==> config.mk <==
export PLATFORM = ihp-sg13g2
export DESIGN_NAME = mmio_decode
export DESIGN_NICKNAME = d
export VERILOG_FILES = /design/src/rtl/mmio_decode.sv
export SDC_FILE = /design/constraint.sdc
export NUM_CORES = 1
export LEC_CHECK = 0
export ABC_CLOCK_PERIOD_IN_PS = 2100
export BUFFER_PORTS_ARGS = -buffer_cell sg13g2_buf_2
export CAP_MARGIN = 20
export CORE_MARGIN = 17
export CORE_UTILIZATION = 45
export CTS_CLUSTER_DIAMETER = 50
export CTS_CLUSTER_SIZE = 7
export DETAILED_ROUTE_END_ITERATION = 12
export PLACE_DENSITY = 0.87
export SYNTH_ARGS = -nofsm -noshare
export SYNTH_HDL_FRONTEND = slang
export SYNTH_SLANG_ARGS = --single-unit
==> constraint.sdc <==
create_clock -name phi -period 2.1 [get_ports phi]
set_input_delay 0.315 -clock phi [delete_from_list [all_inputs] [get_ports phi]]
set_output_delay 0.315 -clock phi [all_outputs]
set_load 0.1 [all_outputs]
==> src/rtl/mmio_decode.sv <==
// MMIO address decoder: RAM / keyboard+display I/O page / wait-stated ROM.
// Define MMIO_DECODE_KBD_FIFO_EN to buffer the keyboard in a 4-entry FIFO.
module mmio_decode #(
   parameter logic [15:0] RAM_TOP  = 16'hB000,
   parameter logic [11:0] IO_PAGE  = 12'hC01,
   parameter int unsigned ROM_WAIT = 1
) (
   input  logic        phi,
   input  logic        rst_n,
   input  logic [15:0] cpu_adr,
   input  logic        cpu_we,
   input  logic [7:0]  cpu_dbo,
   output logic [7:0]  cpu_dbi,
   output logic        cpu_rdy,
   input  logic [7:0]  ram_dbo,
   input  logic [7:0]  rom_dbo,
   output logic        ram_we,
   input  logic [6:0]  kbd_data,
   input  logic        kbd_stb,
   output logic [6:0]  dsp_data,
   output logic        dsp_wr,
   input  logic        dsp_ack
);

   localparam int unsigned WCNT_W     = 3;
   localparam logic [WCNT_W-1:0] ROM_WAIT_C = WCNT_W'(ROM_WAIT);

   logic              ram_sel, io_sel, rom_sel, rom_stall, acc;
   logic              io_rd, io_wr, kbd_pop, cr_rd, dsp_ld;
   logic [1:0]        off;
   logic [WCNT_W-1:0] wcnt_q, wcnt_d;
   logic [7:0]        cpu_dbi_q, cpu_dbi_d, rd_data;
   logic              dsp_busy_q, dsp_busy_d, dsp_wr_q, dsp_wr_d;
   logic [6:0]        dsp_data_q, dsp_data_d;
   logic              ovr_q, ovr_d, ovr_set;
   logic              kbd_rdy;
   logic [6:0]        kbd_char;
   logic              unused_ok;

   assign unused_ok = &{1'b0, cpu_dbo[7], cpu_adr[3:2]};

   // Address decode, stall and accept qualification
   always_comb begin
      ram_sel   = cpu_adr < RAM_TOP;
      io_sel    = !ram_sel && (cpu_adr[15:4] == IO_PAGE);
      rom_sel   = !ram_sel && !io_sel;
      rom_stall = rom_sel && (wcnt_q != ROM_WAIT_C);
      acc       = rst_n && !rom_stall;
      cpu_rdy   = !rst_n || !rom_stall;
      ram_we    = acc && cpu_we && ram_sel;
      off       = cpu_adr[1:0];
      io_rd     = acc && io_sel && !cpu_we;
      io_wr     = acc && io_sel && cpu_we;
      kbd_pop   = io_rd && (off == 2'd0);
      cr_rd     = io_rd && (off == 2'd1);
      dsp_ld    = io_wr && (off == 2'd2) && !dsp_busy_q;
   end

   // Read mux, wait counter and display next state
   always_comb begin
      rd_data = 8'h00;
      if (ram_sel) begin
         rd_data = ram_dbo;
      end else if (rom_sel) begin
         rd_data = rom_dbo;
      end else begin
         case (off)
            2'd0:    rd_data = {1'b1, kbd_char};
            2'd1:    rd_data = {kbd_rdy, ovr_q, 6'b0};
            2'd2:    rd_data = {dsp_busy_q, 7'b0};
            default: rd_data = 8'h00;
         endcase
      end
      cpu_dbi_d  = acc ? rd_data : cpu_dbi_q;
      wcnt_d     = rom_stall ? wcnt_q + WCNT_W'(1) : '0;
      dsp_wr_d   = dsp_ld;
      dsp_data_d = dsp_ld ? cpu_dbo[6:0] : dsp_data_q;
      dsp_busy_d = dsp_busy_q;
      if (dsp_ld)                   dsp_busy_d = 1'b1;
      else if (dsp_busy_q && dsp_ack) dsp_busy_d = 1'b0;
      ovr_d = ovr_q;
      if (cr_rd)   ovr_d = 1'b0;
      if (ovr_set) ovr_d = 1'b1;
   end

   always_ff @(posedge phi) begin
      if (!rst_n) begin
         cpu_dbi_q  <= 8'h00;
         wcnt_q     <= '0;
         dsp_busy_q <= 1'b0;
         dsp_wr_q   <= 1'b0;
         dsp_data_q <= 7'h00;
         ovr_q      <= 1'b0;
      end else begin
         cpu_dbi_q  <= cpu_dbi_d;
         wcnt_q     <= wcnt_d;
         dsp_busy_q <= dsp_busy_d;
         dsp_wr_q   <= dsp_wr_d;
         dsp_data_q <= dsp_data_d;
         ovr_q      <= ovr_d;
      end
   end

`ifdef MMIO_DECODE_KBD_FIFO_EN
   localparam int unsigned CNT_W = 3;
   logic [6:0]       fifo_q [4];
   logic [1:0]       wr_ptr_q, rd_ptr_q;
   logic [CNT_W-1:0] cnt_q, cnt_d;
   logic             empty, full, pop, push;

   always_comb begin
      empty    = cnt_q == CNT_W'(0);
      full     = cnt_q == CNT_W'(4);
      pop      = kbd_pop && !empty;
      push     = kbd_stb && (!full || pop);
      ovr_set  = kbd_stb && full && !pop;
      cnt_d    = cnt_q + CNT_W'(push) - CNT_W'(pop);
      kbd_rdy  = !empty;
      kbd_char = fifo_q[rd_ptr_q];
   end

   always_ff @(posedge phi) begin
      if (!rst_n) begin
         wr_ptr_q <= 2'd0;
         rd_ptr_q <= 2'd0;
         cnt_q    <= '0;
      end else begin
         if (push) wr_ptr_q <= wr_ptr_q + 2'd1;
         if (pop)  rd_ptr_q <= rd_ptr_q + 2'd1;
         cnt_q <= cnt_d;
      end
   end

   // Storage needs no reset; only the pointers define validity
   always_ff @(posedge phi) begin
      if (push) fifo_q[wr_ptr_q] <= kbd_data;
   end
`else
   logic       kbd_rdy_q, kbd_rdy_d;
   logic [6:0] char_q, char_d;

   // A strobe coinciding with a KBD read replaces the char being consumed
   always_comb begin
      kbd_rdy_d = kbd_rdy_q;
      char_d    = char_q;
      ovr_set   = 1'b0;
      if (kbd_stb) begin
         char_d    = kbd_data;
         kbd_rdy_d = 1'b1;
         ovr_set   = kbd_rdy_q && !kbd_pop;
      end else if (kbd_pop) begin
         kbd_rdy_d = 1'b0;
      end
      kbd_rdy  = kbd_rdy_q;
      kbd_char = char_q;
   end

   always_ff @(posedge phi) begin
      if (!rst_n) begin
         kbd_rdy_q <= 1'b0;
         char_q    <= 7'h00;
      end else begin
         kbd_rdy_q <= kbd_rdy_d;
         char_q    <= char_d;
      end
   end
`endif

   assign cpu_dbi  = cpu_dbi_q;
   assign dsp_data = dsp_data_q;
   assign dsp_wr   = dsp_wr_q;

endmodule
==> flow_metrics.env, run 1 <==
export IMPL_status="completed"
export IMPL_wl_mm=6.00
export IMPL_syn_avg_cell_area_um2=15.5
export IMPL_crit_family="simple AND/OR/NAND/NOR gates"
export IMPL_cts_setup_buffers=0
export IMPL_whs_ns=0.237
export IMPL_ys_ff_latch=29
export IMPL_worst_setup_path_type="in -> out"
export IMPL_drtAntennaViolNets=0
export IMPL_clk_latency_ns=0.22
export IMPL_overflow=0
export IMPL_fin_nets=339
export IMPL_fillers=333
export IMPL_clock_sinks=29
export IMPL_wl_metal3_mm=2.39
export IMPL_most_common_layout_cells="buf_2, dfrbpq_1, tiehi"
export IMPL_drc=0
export IMPL_viasPerCell=5.09
export IMPL_grt_max_degree=9
export IMPL_ios=70
export IMPL_r2r_start="dsp_busy_q$_SDFFE_PN0P_"
export IMPL_reg2reg_slack_ns=0.97
export IMPL_cts_resized_gates=0
export IMPL_fmax_mhz=613
export IMPL_hold_end="dsp_busy_q$_SDFFE_PN0P_"
export IMPL_clock_skew_ns=0.00262
export IMPL_grtUsageTotal=0.0682
export IMPL_layout_commonest_cell="buf_2"
export IMPL_clockBufferDepth=2
export IMPL_crit_chain="buf_2 -> or4_1 -> or4_1 -> and3_1 -> inv_1 -> buf_2"
export IMPL_slowest_delay_ns=0.27
export IMPL_min_delay_start="dsp_ack"
export IMPL_cts_hold_buf=0
export IMPL_drv_cap=0
export IMPL_finalSetupViolations=0
export IMPL_dpl_hpwl_mm=5.03
export IMPL_post_route_period_util=0.777
export IMPL_worstPathRequired_ns=1.78
export IMPL_grt_pass1_wl_mm=9.19
export IMPL_die_area_mm2=0.0127
export IMPL_final_seq_area_mm2=0.00142
export IMPL_cts_tree="built"
export IMPL_netlist_instances=179
export IMPL_drv_fanout=0
export IMPL_areaGrowthSynthToFinish_pct=33.6
export IMPL_worstMarginPinSlew_ns=0.314
export IMPL_die_h_um=113
export IMPL_worstHoldPathType="in -> reg"
export IMPL_synth_cell_area_mm2=0.00278
export IMPL_wl_per_cell_um=20.8
export IMPL_drt_iter0_markers=78
export IMPL_p_leak_nw=153
export IMPL_rsz0062_at_grt="no"
export IMPL_finalHoldViolCount=0
export IMPL_grt_pass1_vias=1520
export IMPL_crit_buf_inv=3
export IMPL_worstRegToRegCells=5
export IMPL_p_per_area_mw_per_mm2=331
export IMPL_initial_core_util=0.471
export IMPL_slew_headroom=0.875
export IMPL_cpMaxStageDelayCell="or4_1"
export IMPL_core_area_mm2=0.00591
export IMPL_wl_metal2_mm=3.37
export IMPL_clkSlewWorstSetupHoldPaths_ns=0.04
export IMPL_io_buffers=66
export IMPL_highest_layer="Metal4"
export IMPL_antenna_found_initial=0
export IMPL_slew_viol_final=0
export IMPL_htreeDepth=3
export IMPL_yosys_warnings=1
export IMPL_root_buffer="buf_4"
export IMPL_whs_path_depth=2
export IMPL_cp_arrival_ns=1.32
export IMPL_vias=1466
export IMPL_irDropWorstVdd_mv=2.88
export IMPL_dr_pass1_iters=4
export IMPL_numCtsBuffers=9
export IMPL_startpoint_type="primary input"
export IMPL_die_x_um=113
export IMPL_nWellTaps=0
export IMPL_cp_end_kind="primary output"
export IMPL_multi_input_area_mm2=0.00118
export IMPL_crit_fanout=6
export IMPL_tns_ns=0
export IMPL_wl_metal4_um=246
export IMPL_diodes=0
export IMPL_fp_row_count=20
export IMPL_period_needed_ns=1.63
export IMPL_synth_seq_area_share=0.510
export IMPL_r2r_end="dsp_data[5]$_SDFFE_PN0P_"
export IMPL_drive_gt1_frac=0.260
export IMPL_routabilityCongestion=0.494
export IMPL_synth_cell_types=26
==> synthesized netlist by cell type <==
| cell type | number | area [um2] |
|---|---|---|
| or2_1 | 1 | 9.07 |
| o21ai_1 | 15 | 136 |
| buf_2 | 3 | 27.2 |
| tiehi | 1 | 7.26 |
| mux2_1 | 2 | 36.3 |
| nand3_1 | 9 | 81.6 |
| or4_1 | 4 | 58.1 |
| nand2_1 | 16 | 116 |
| nand3b_1 | 1 | 12.7 |
| buf_8 | 1 | 23.6 |
| buf_1 | 2 | 14.5 |
| xor2_1 | 1 | 14.5 |
| buf_4 | 2 | 29.0 |
| nor2_1 | 23 | 167 |
| inv_1 | 14 | 76.2 |
| dfrbpq_1 | 29 | 1420 |
| a221oi_1 | 2 | 29.0 |
| and2_1 | 7 | 63.5 |
| xnor2_1 | 1 | 14.5 |
| a22oi_1 | 1 | 10.8 |
| nand2b_1 | 9 | 81.6 |
| a21o_1 | 8 | 102 |
| nor2b_1 | 8 | 72.6 |
| nor4_1 | 2 | 21.8 |
| and3_1 | 1 | 12.7 |
| a21oi_1 | 16 | 145 |
==> registers in the layout, summed over array words and instances (netlist names) <==
name and flops:
kbd_rdy 1, dsp_data 7, dsp_wr 1, dsp_busy_q 1
cpu_dbi 8, wcnt_q 3, char_q 7, ovr_q 1
==> stage by stage <==
step / instances / util / instance area, um2 / setup WS [ns] / total power (W)
global placement: 276 / 0.604 / 3570 / 0.496 / 0.000943
CTS: 288 / 0.629 / 3720 / 0.455 / 0.00124
floorplan: 207 / - / 2990 / 0.479 / 0.000890
finish: 288 / 0.629 / 3720 / 0.467 / 0.00123
global route: 288 / 0.629 / 3720 / 0.400 / 0.00128
detailed placement: 276 / 0.604 / 3570 / 0.456 / 0.000946
==> power breakdown <==
group          switching, W  total (W)  internal (W)
logic              0.000102   0.000157     0.0000549
clock network      0.000131   0.000292      0.000160
registers        0.00000830   0.000783      0.000775
total              0.000241    0.00123      0.000990
==> cells by family (layout without fill, tap and decap cells) <==
kind of cell,after synthesis,count (layout),share of synthesized area
mux,2,2,0.0130
simple gates,81,81,0.250
compound gates,42,42,0.152
xor+xnor,2,2,0.0104
buf+inv,22,103,0.0613
other cells,1,29,0.00261
flops,29,29,0.510
==> per-layer routing <==
| metal | GRT usage | up-vias |
|---|---|---|
| Metal1 | - | 808 |
| Metal2 | 0.185 | 631 |
| Metal3 | 0.0982 | 27 |
| Metal4 | 0 | 0 |
| Metal5 | 0 | - |
==> layout make-up <==
type                            instances  area share
Timing Repair Buffer                   77       0.183
Multi-Input combinational cell        127       0.319
Sequential cell                        29       0.382
Inverter                               14      0.0205
Tie cell                               29      0.0566
Clock inverter                          3     0.00439
Clock buffer                            9      0.0351
==> how the worst max path moves through the flow <==
stage,from,to,slack (ns),depth (start not counted)
after detailed placement,cpu_adr[7],cpu_rdy,0.46,6
after floorplan,cpu_adr[7],cpu_rdy,0.48,6
final,cpu_adr[12],cpu_rdy,0.47,6
after global routing,cpu_adr[12],cpu_rdy,0.40,6
after global placement,cpu_adr[12],cpu_rdy,0.50,6
after CTS,cpu_adr[12],cpu_rdy,0.46,6
(Power assumes the default switching activity.)
==> run 2: changes to the inputs <==
Settings changed: ABC_CLOCK_PERIOD_IN_PS 2100 to 1500, CORE_UTILIZATION 45 to 44, PLACE_DENSITY 0.87 to 0.89.
Clock period 2.1 ns to 1.5 ns, I/O delays scaled along.
==> flow_metrics.env, run 2 (same netlist as run 1, synthesis figures left out) <==
export IMPL_crit_fanout=8
export IMPL_cts_hold_buf=0
export IMPL_drt_iter0_markers=74
export IMPL_areaGrowthSynthToFinish_pct=34.9
export IMPL_irDropWorstVdd_mv=2.36
export IMPL_clock_sinks=29
export IMPL_die_h_um=114
export IMPL_slew_viol_final=0
export IMPL_clock_skew_ns=0.00206
export IMPL_crit_family="simple AND/OR/NAND/NOR gates"
export IMPL_status="completed"
export IMPL_clkSlewWorstSetupHoldPaths_ns=0.04
export IMPL_wl_mm=5.97
export IMPL_wl_per_cell_um=20.7
export IMPL_worstHoldPathType="in -> reg"
export IMPL_post_route_period_util=0.939
export IMPL_core_area_mm2=0.00599
export IMPL_die_area_mm2=0.0129
export IMPL_wl_metal4_um=166
export IMPL_wl_metal2_mm=3.46
export IMPL_largest_reg_flops=8
export IMPL_period_needed_ns=1.41
export IMPL_layout_setup_ws_ns=0.0918
export IMPL_fin_nets=339
export IMPL_drc=0
export IMPL_fmax_mhz=710
export IMPL_worstPathRequired_ns=1.27
export IMPL_grt_pass1_vias=1506
export IMPL_cts_setup_buffers=0
export IMPL_critPathLaunch="cpu_adr[12]"
export IMPL_layout_commonest_cell="buf_2"
export IMPL_p_leak_nw=157
export IMPL_worst_setup_path_type="in -> out"
export IMPL_grt_max_degree=9
export IMPL_power_w=0.00173
export IMPL_io_buffers=66
export IMPL_worstMarginPinSlew_ns=0.255
export IMPL_initial_core_util=0.465
export IMPL_postLayoutCellArea_mm2=0.00375
export IMPL_min_delay_start="dsp_ack"
export IMPL_clockBufferDepth=2
export IMPL_drv_cap=0
export IMPL_finalHoldViolCount=0
export IMPL_cpMaxStageDelayCell="or4_1"
export IMPL_grtUsageTotal=0.0686
export IMPL_place_area_mm2=0.00361
export IMPL_cts_resized_gates=0
export IMPL_reg2reg_slack_ns=0.44
export IMPL_grt_pass1_wl_mm=9.31
export IMPL_p_per_area_mw_per_mm2=462
export IMPL_drtAntennaViolNets=0
export IMPL_rsz0062_at_grt="no"
export IMPL_cp_arrival_ns=1.18
export IMPL_startpoint_type="primary input"
export IMPL_slowest_delay_ns=0.30
export IMPL_whs_path_depth=2
export IMPL_fillers=337
export IMPL_worstRegToRegCells=6
export IMPL_routabilityCongestion=0.494
export IMPL_crit_chain="buf_2 -> or4_1 -> or4_1 -> and3_1 -> inv_1 -> buf_16"
export IMPL_nWellTaps=0
export IMPL_cp_end_kind="primary output"
export IMPL_drive_gt1_frac=0.260
export IMPL_dpl_hpwl_mm=5.00
export IMPL_die_x_um=114
export IMPL_numCtsBuffers=9
export IMPL_cts_tree="built"
export IMPL_finalSetupViolations=0
export IMPL_dp_slack_ns=0.0833
export IMPL_viasPerCell=4.99
export IMPL_slew_headroom=0.898
export IMPL_wl_metal3_mm=2.35
export IMPL_vias=1437
export IMPL_fp_row_count=20
export IMPL_crit_top_cell="or4_1"
export IMPL_ios=70
export IMPL_root_buffer="buf_4"
export IMPL_r2r_start="wcnt_q[1]$_SDFF_PN0_"
export IMPL_crit_buf_inv=3
export IMPL_overflow=0
export IMPL_drv_fanout=0
export IMPL_diodes=0
export IMPL_htreeDepth=3
export IMPL_most_common_layout_cells="buf_2, dfrbpq_1, tiehi"
export IMPL_hold_end="dsp_busy_q$_SDFFE_PN0P_"
export IMPL_tns_ns=0
export IMPL_r2r_end="cpu_dbi[3]$_SDFFE_PN0P_"
export IMPL_dr_pass1_iters=4
export IMPL_clk_latency_ns=0.22
export IMPL_antenna_found_initial=0
-- run 2: worst max path at each step --
stage | slack (ns) | cells after the start | end
floorplan | 0.05 | 7 | wcnt_q[1]$_SDFF_PN0_
global placement | 0.10 | 6 | cpu_rdy
detailed placement | 0.08 | 7 | cpu_dbi[4]$_SDFFE_PN0P_
CTS | 0.09 | 6 | cpu_rdy
global route | 0.05 | 6 | cpu_rdy
finish | 0.09 | 6 | cpu_rdy
-- run 2: report_power, final --
group / internal, W / total, W / switching, W
Clock: 0.000225 / 0.000414 / 0.000190
Combinational: 0.0000809 / 0.000223 / 0.000142
Sequential: 0.00108 / 0.00110 / 0.0000115
Total: 0.00139 / 0.00173 / 0.000343
-- run 2: cell type report --
type	instances	area (um2)	area share
clock buffer	9	131	0.0348
clock inverter	3	16.3	0.00435
inverter	14	76.2	0.0203
multi-input combinational	127	1180	0.316
sequential	29	1420	0.378
tie	29	210	0.0561
timing repair buffer	77	715	0.190
-- run 2: through the flow --
stage                     utilization  hold slack, ns  std cells
after floorplan                     -           0.271        207
after global placement          0.602           0.276        276
after detailed placement        0.602           0.281        276
after CTS                       0.627           0.144        288
after global routing            0.627           0.132        288
final                           0.627           0.147        288
-- run 2: per-layer routing --
layer / vias to the layer above / part of all wire / global-route usage
Metal2: 597 / 0.58 / 0.194
Metal3: 36 / 0.39 / 0.0933
Metal5: - / 0 / 0
Metal4: 0 / 0.028 / 0
Metal1: 804 / - / -
==> run 3: changes to the inputs <==
Settings changed: CELL_PAD_IN_SITES_DETAIL_PLACEMENT from default to 0, CELL_PAD_IN_SITES_GLOBAL_PLACEMENT from default to 2, CORE_UTILIZATION 44 to 27.
==> flow_metrics.env, run 3 (same netlist as run 1, synthesis figures left out) <==
export IMPL_most_common_layout_cells="buf_2, dfrbpq_1, tiehi"
export IMPL_areaGrowthSynthToFinish_pct=35.1
export IMPL_die_h_um=136
export IMPL_dp_cells=277
export IMPL_cts_tree="built"
export IMPL_htreeDepth=3
export IMPL_clock_skew_ns=0.00329
export IMPL_cts_setup_buffers=0
export IMPL_hold_end="dsp_busy_q$_SDFFE_PN0P_"
export IMPL_vias=1402
export IMPL_largest_reg_flops=8
export IMPL_drv_cap=0
export IMPL_startpoint_type="primary input"
export IMPL_drt_iter0_markers=50
export IMPL_grt_max_degree=9
export IMPL_overflow=0
export IMPL_worstMarginPinSlew_ns=0.228
export IMPL_fp_row_count=26
export IMPL_dpl_hpwl_mm=5.08
export IMPL_nWellTaps=0
export IMPL_r2r_start="wcnt_q[1]$_SDFF_PN0_"
export IMPL_whs_path_depth=2
export IMPL_crit_fanout=6
export IMPL_routabilityCongestion=0.473
export IMPL_initial_core_util=0.281
export IMPL_clockBufferDepth=2
export IMPL_post_route_period_util=0.913
export IMPL_multi_input_area_mm2=0.00118
export IMPL_crit_buf_inv=3
export IMPL_cts_resized_gates=0
export IMPL_viasPerCell=4.85
export IMPL_worstPathRequired_ns=1.27
export IMPL_wl_mm=6.20
export IMPL_irDropWorstVdd_mv=3.39
export IMPL_core_area_mm2=0.00991
export IMPL_grtUsageTotal=0.0496
export IMPL_worstRegToRegCells=6
export IMPL_drv_fanout=0
export IMPL_min_delay_start="dsp_ack"
export IMPL_cp_end_kind="primary output"
export IMPL_layout_commonest_cell="buf_2"
export IMPL_finalHoldViolCount=0
export IMPL_antenna_found_initial=0
export IMPL_stdcell_count=289
export IMPL_root_buffer="buf_4"
export IMPL_finalSetupViolations=0
export IMPL_numCtsBuffers=9
export IMPL_ios=70
export IMPL_worstHoldPathType="in -> reg"
export IMPL_diodes=0
export IMPL_drive_gt1_frac=0.260
export IMPL_whs_ns=0.155
export IMPL_wl_per_cell_um=21.5
export IMPL_worst_setup_path_type="in -> out"
export IMPL_reg2reg_slack_ns=0.43
export IMPL_die_area_mm2=0.0184
export IMPL_period_needed_ns=1.37
export IMPL_drc=0
export IMPL_final_seq_area_mm2=0.00142
export IMPL_tns_ns=0
export IMPL_cts_hold_buf=0
export IMPL_clkSlewWorstSetupHoldPaths_ns=0.04
export IMPL_slew_headroom=0.909
export IMPL_slew_viol_final=0
export IMPL_slowest_delay_ns=0.27
export IMPL_fillers=692
export IMPL_die_x_um=136
export IMPL_clock_sinks=29
export IMPL_clk_latency_ns=0.22
export IMPL_r2r_end="cpu_dbi[3]$_SDFFE_PN0P_"
export IMPL_cpMaxStageDelayCell="or4_1"
export IMPL_fin_nets=340
export IMPL_dr_pass1_iters=4
export IMPL_p_per_area_mw_per_mm2=462
export IMPL_crit_top_cell="or4_1"
export IMPL_io_buffers=66
export IMPL_crit_chain="buf_2 -> or4_1 -> or4_1 -> and3_1 -> inv_1 -> buf_16"
export IMPL_status="completed"
export IMPL_drtAntennaViolNets=0
export IMPL_rsz0062_at_grt="no"
export IMPL_grt_pass1_wl_mm=9.62
export IMPL_grt_pass1_vias=1573
export IMPL_cp_depth=6
export IMPL_p_leak_nw=390
export IMPL_crit_family="simple AND/OR/NAND/NOR gates"
export IMPL_cp_arrival_ns=1.14
export IMPL_fmax_mhz=730
-- run 3: cell types whose count changed in the layout (fill, tap and decap cells not counted) --
cell / before / now
buf_1: 11 / 12
-- run 3: worst max path at each step --
| stage | startpoint | endpoint | slack, ns |
|---|---|---|---|
| floorplan | cpu_adr[7] | wcnt_q[1]$_SDFF_PN0_ | 0.05 |
| global placement | cpu_adr[12] | cpu_dbi[0]$_SDFFE_PN0P_ | 0.11 |
| detailed placement | cpu_adr[12] | cpu_dbi[0]$_SDFFE_PN0P_ | 0.1 |
| CTS | cpu_adr[12] | cpu_rdy | 0.11 |
| global route | cpu_adr[12] | cpu_rdy | 0.06 |
| finish | cpu_adr[12] | cpu_rdy | 0.13 |
-- run 3: final cells by class --
class,count,area share
Sequential cell,29,0.378
Multi-Input combinational cell,127,0.315
Timing Repair Buffer,78,0.192
Tie cell,29,0.0560
Clock buffer,9,0.0347
Inverter,14,0.0203
Clock inverter,3,0.00434
-- run 3: metrics by stage --
step / cell area (um2) / setup WS [ns] / util / power (W)
after floorplan: 2990 / 0.0467 / - / 0.00125
after global placement: 3610 / 0.106 / 0.365 / 0.00133
after detailed placement: 3610 / 0.0979 / 0.365 / 0.00133
final: 3760 / 0.131 / 0.380 / 0.00174
after global routing: 3760 / 0.0613 / 0.380 / 0.00181
after CTS: 3760 / 0.112 / 0.380 / 0.00175
-- run 3: worst reg2reg max path, stage by stage, from the launching register on --
cell,delay (ns)
dfrbpq_1,0.21
nor2_1,0.06
a221oi_1,0.17
and3_1,0.17
buf_1,0.16
and2_1,0.13
a21o_1,0.07
-- run 3: routing by layer --
layer	wire (um)	track usage
Metal3	2540	0.0752
Metal4	45	0
Metal2	3620	0.129
Metal5	0	0
-- run 3: power by group --
group	internal, W	switching (W)	total, W
logic	0.0000809	0.000142	0.000223
registers	0.00108	0.0000110	0.00110
clock network	0.000225	0.000193	0.000418
total	0.00139	0.000346	0.00174
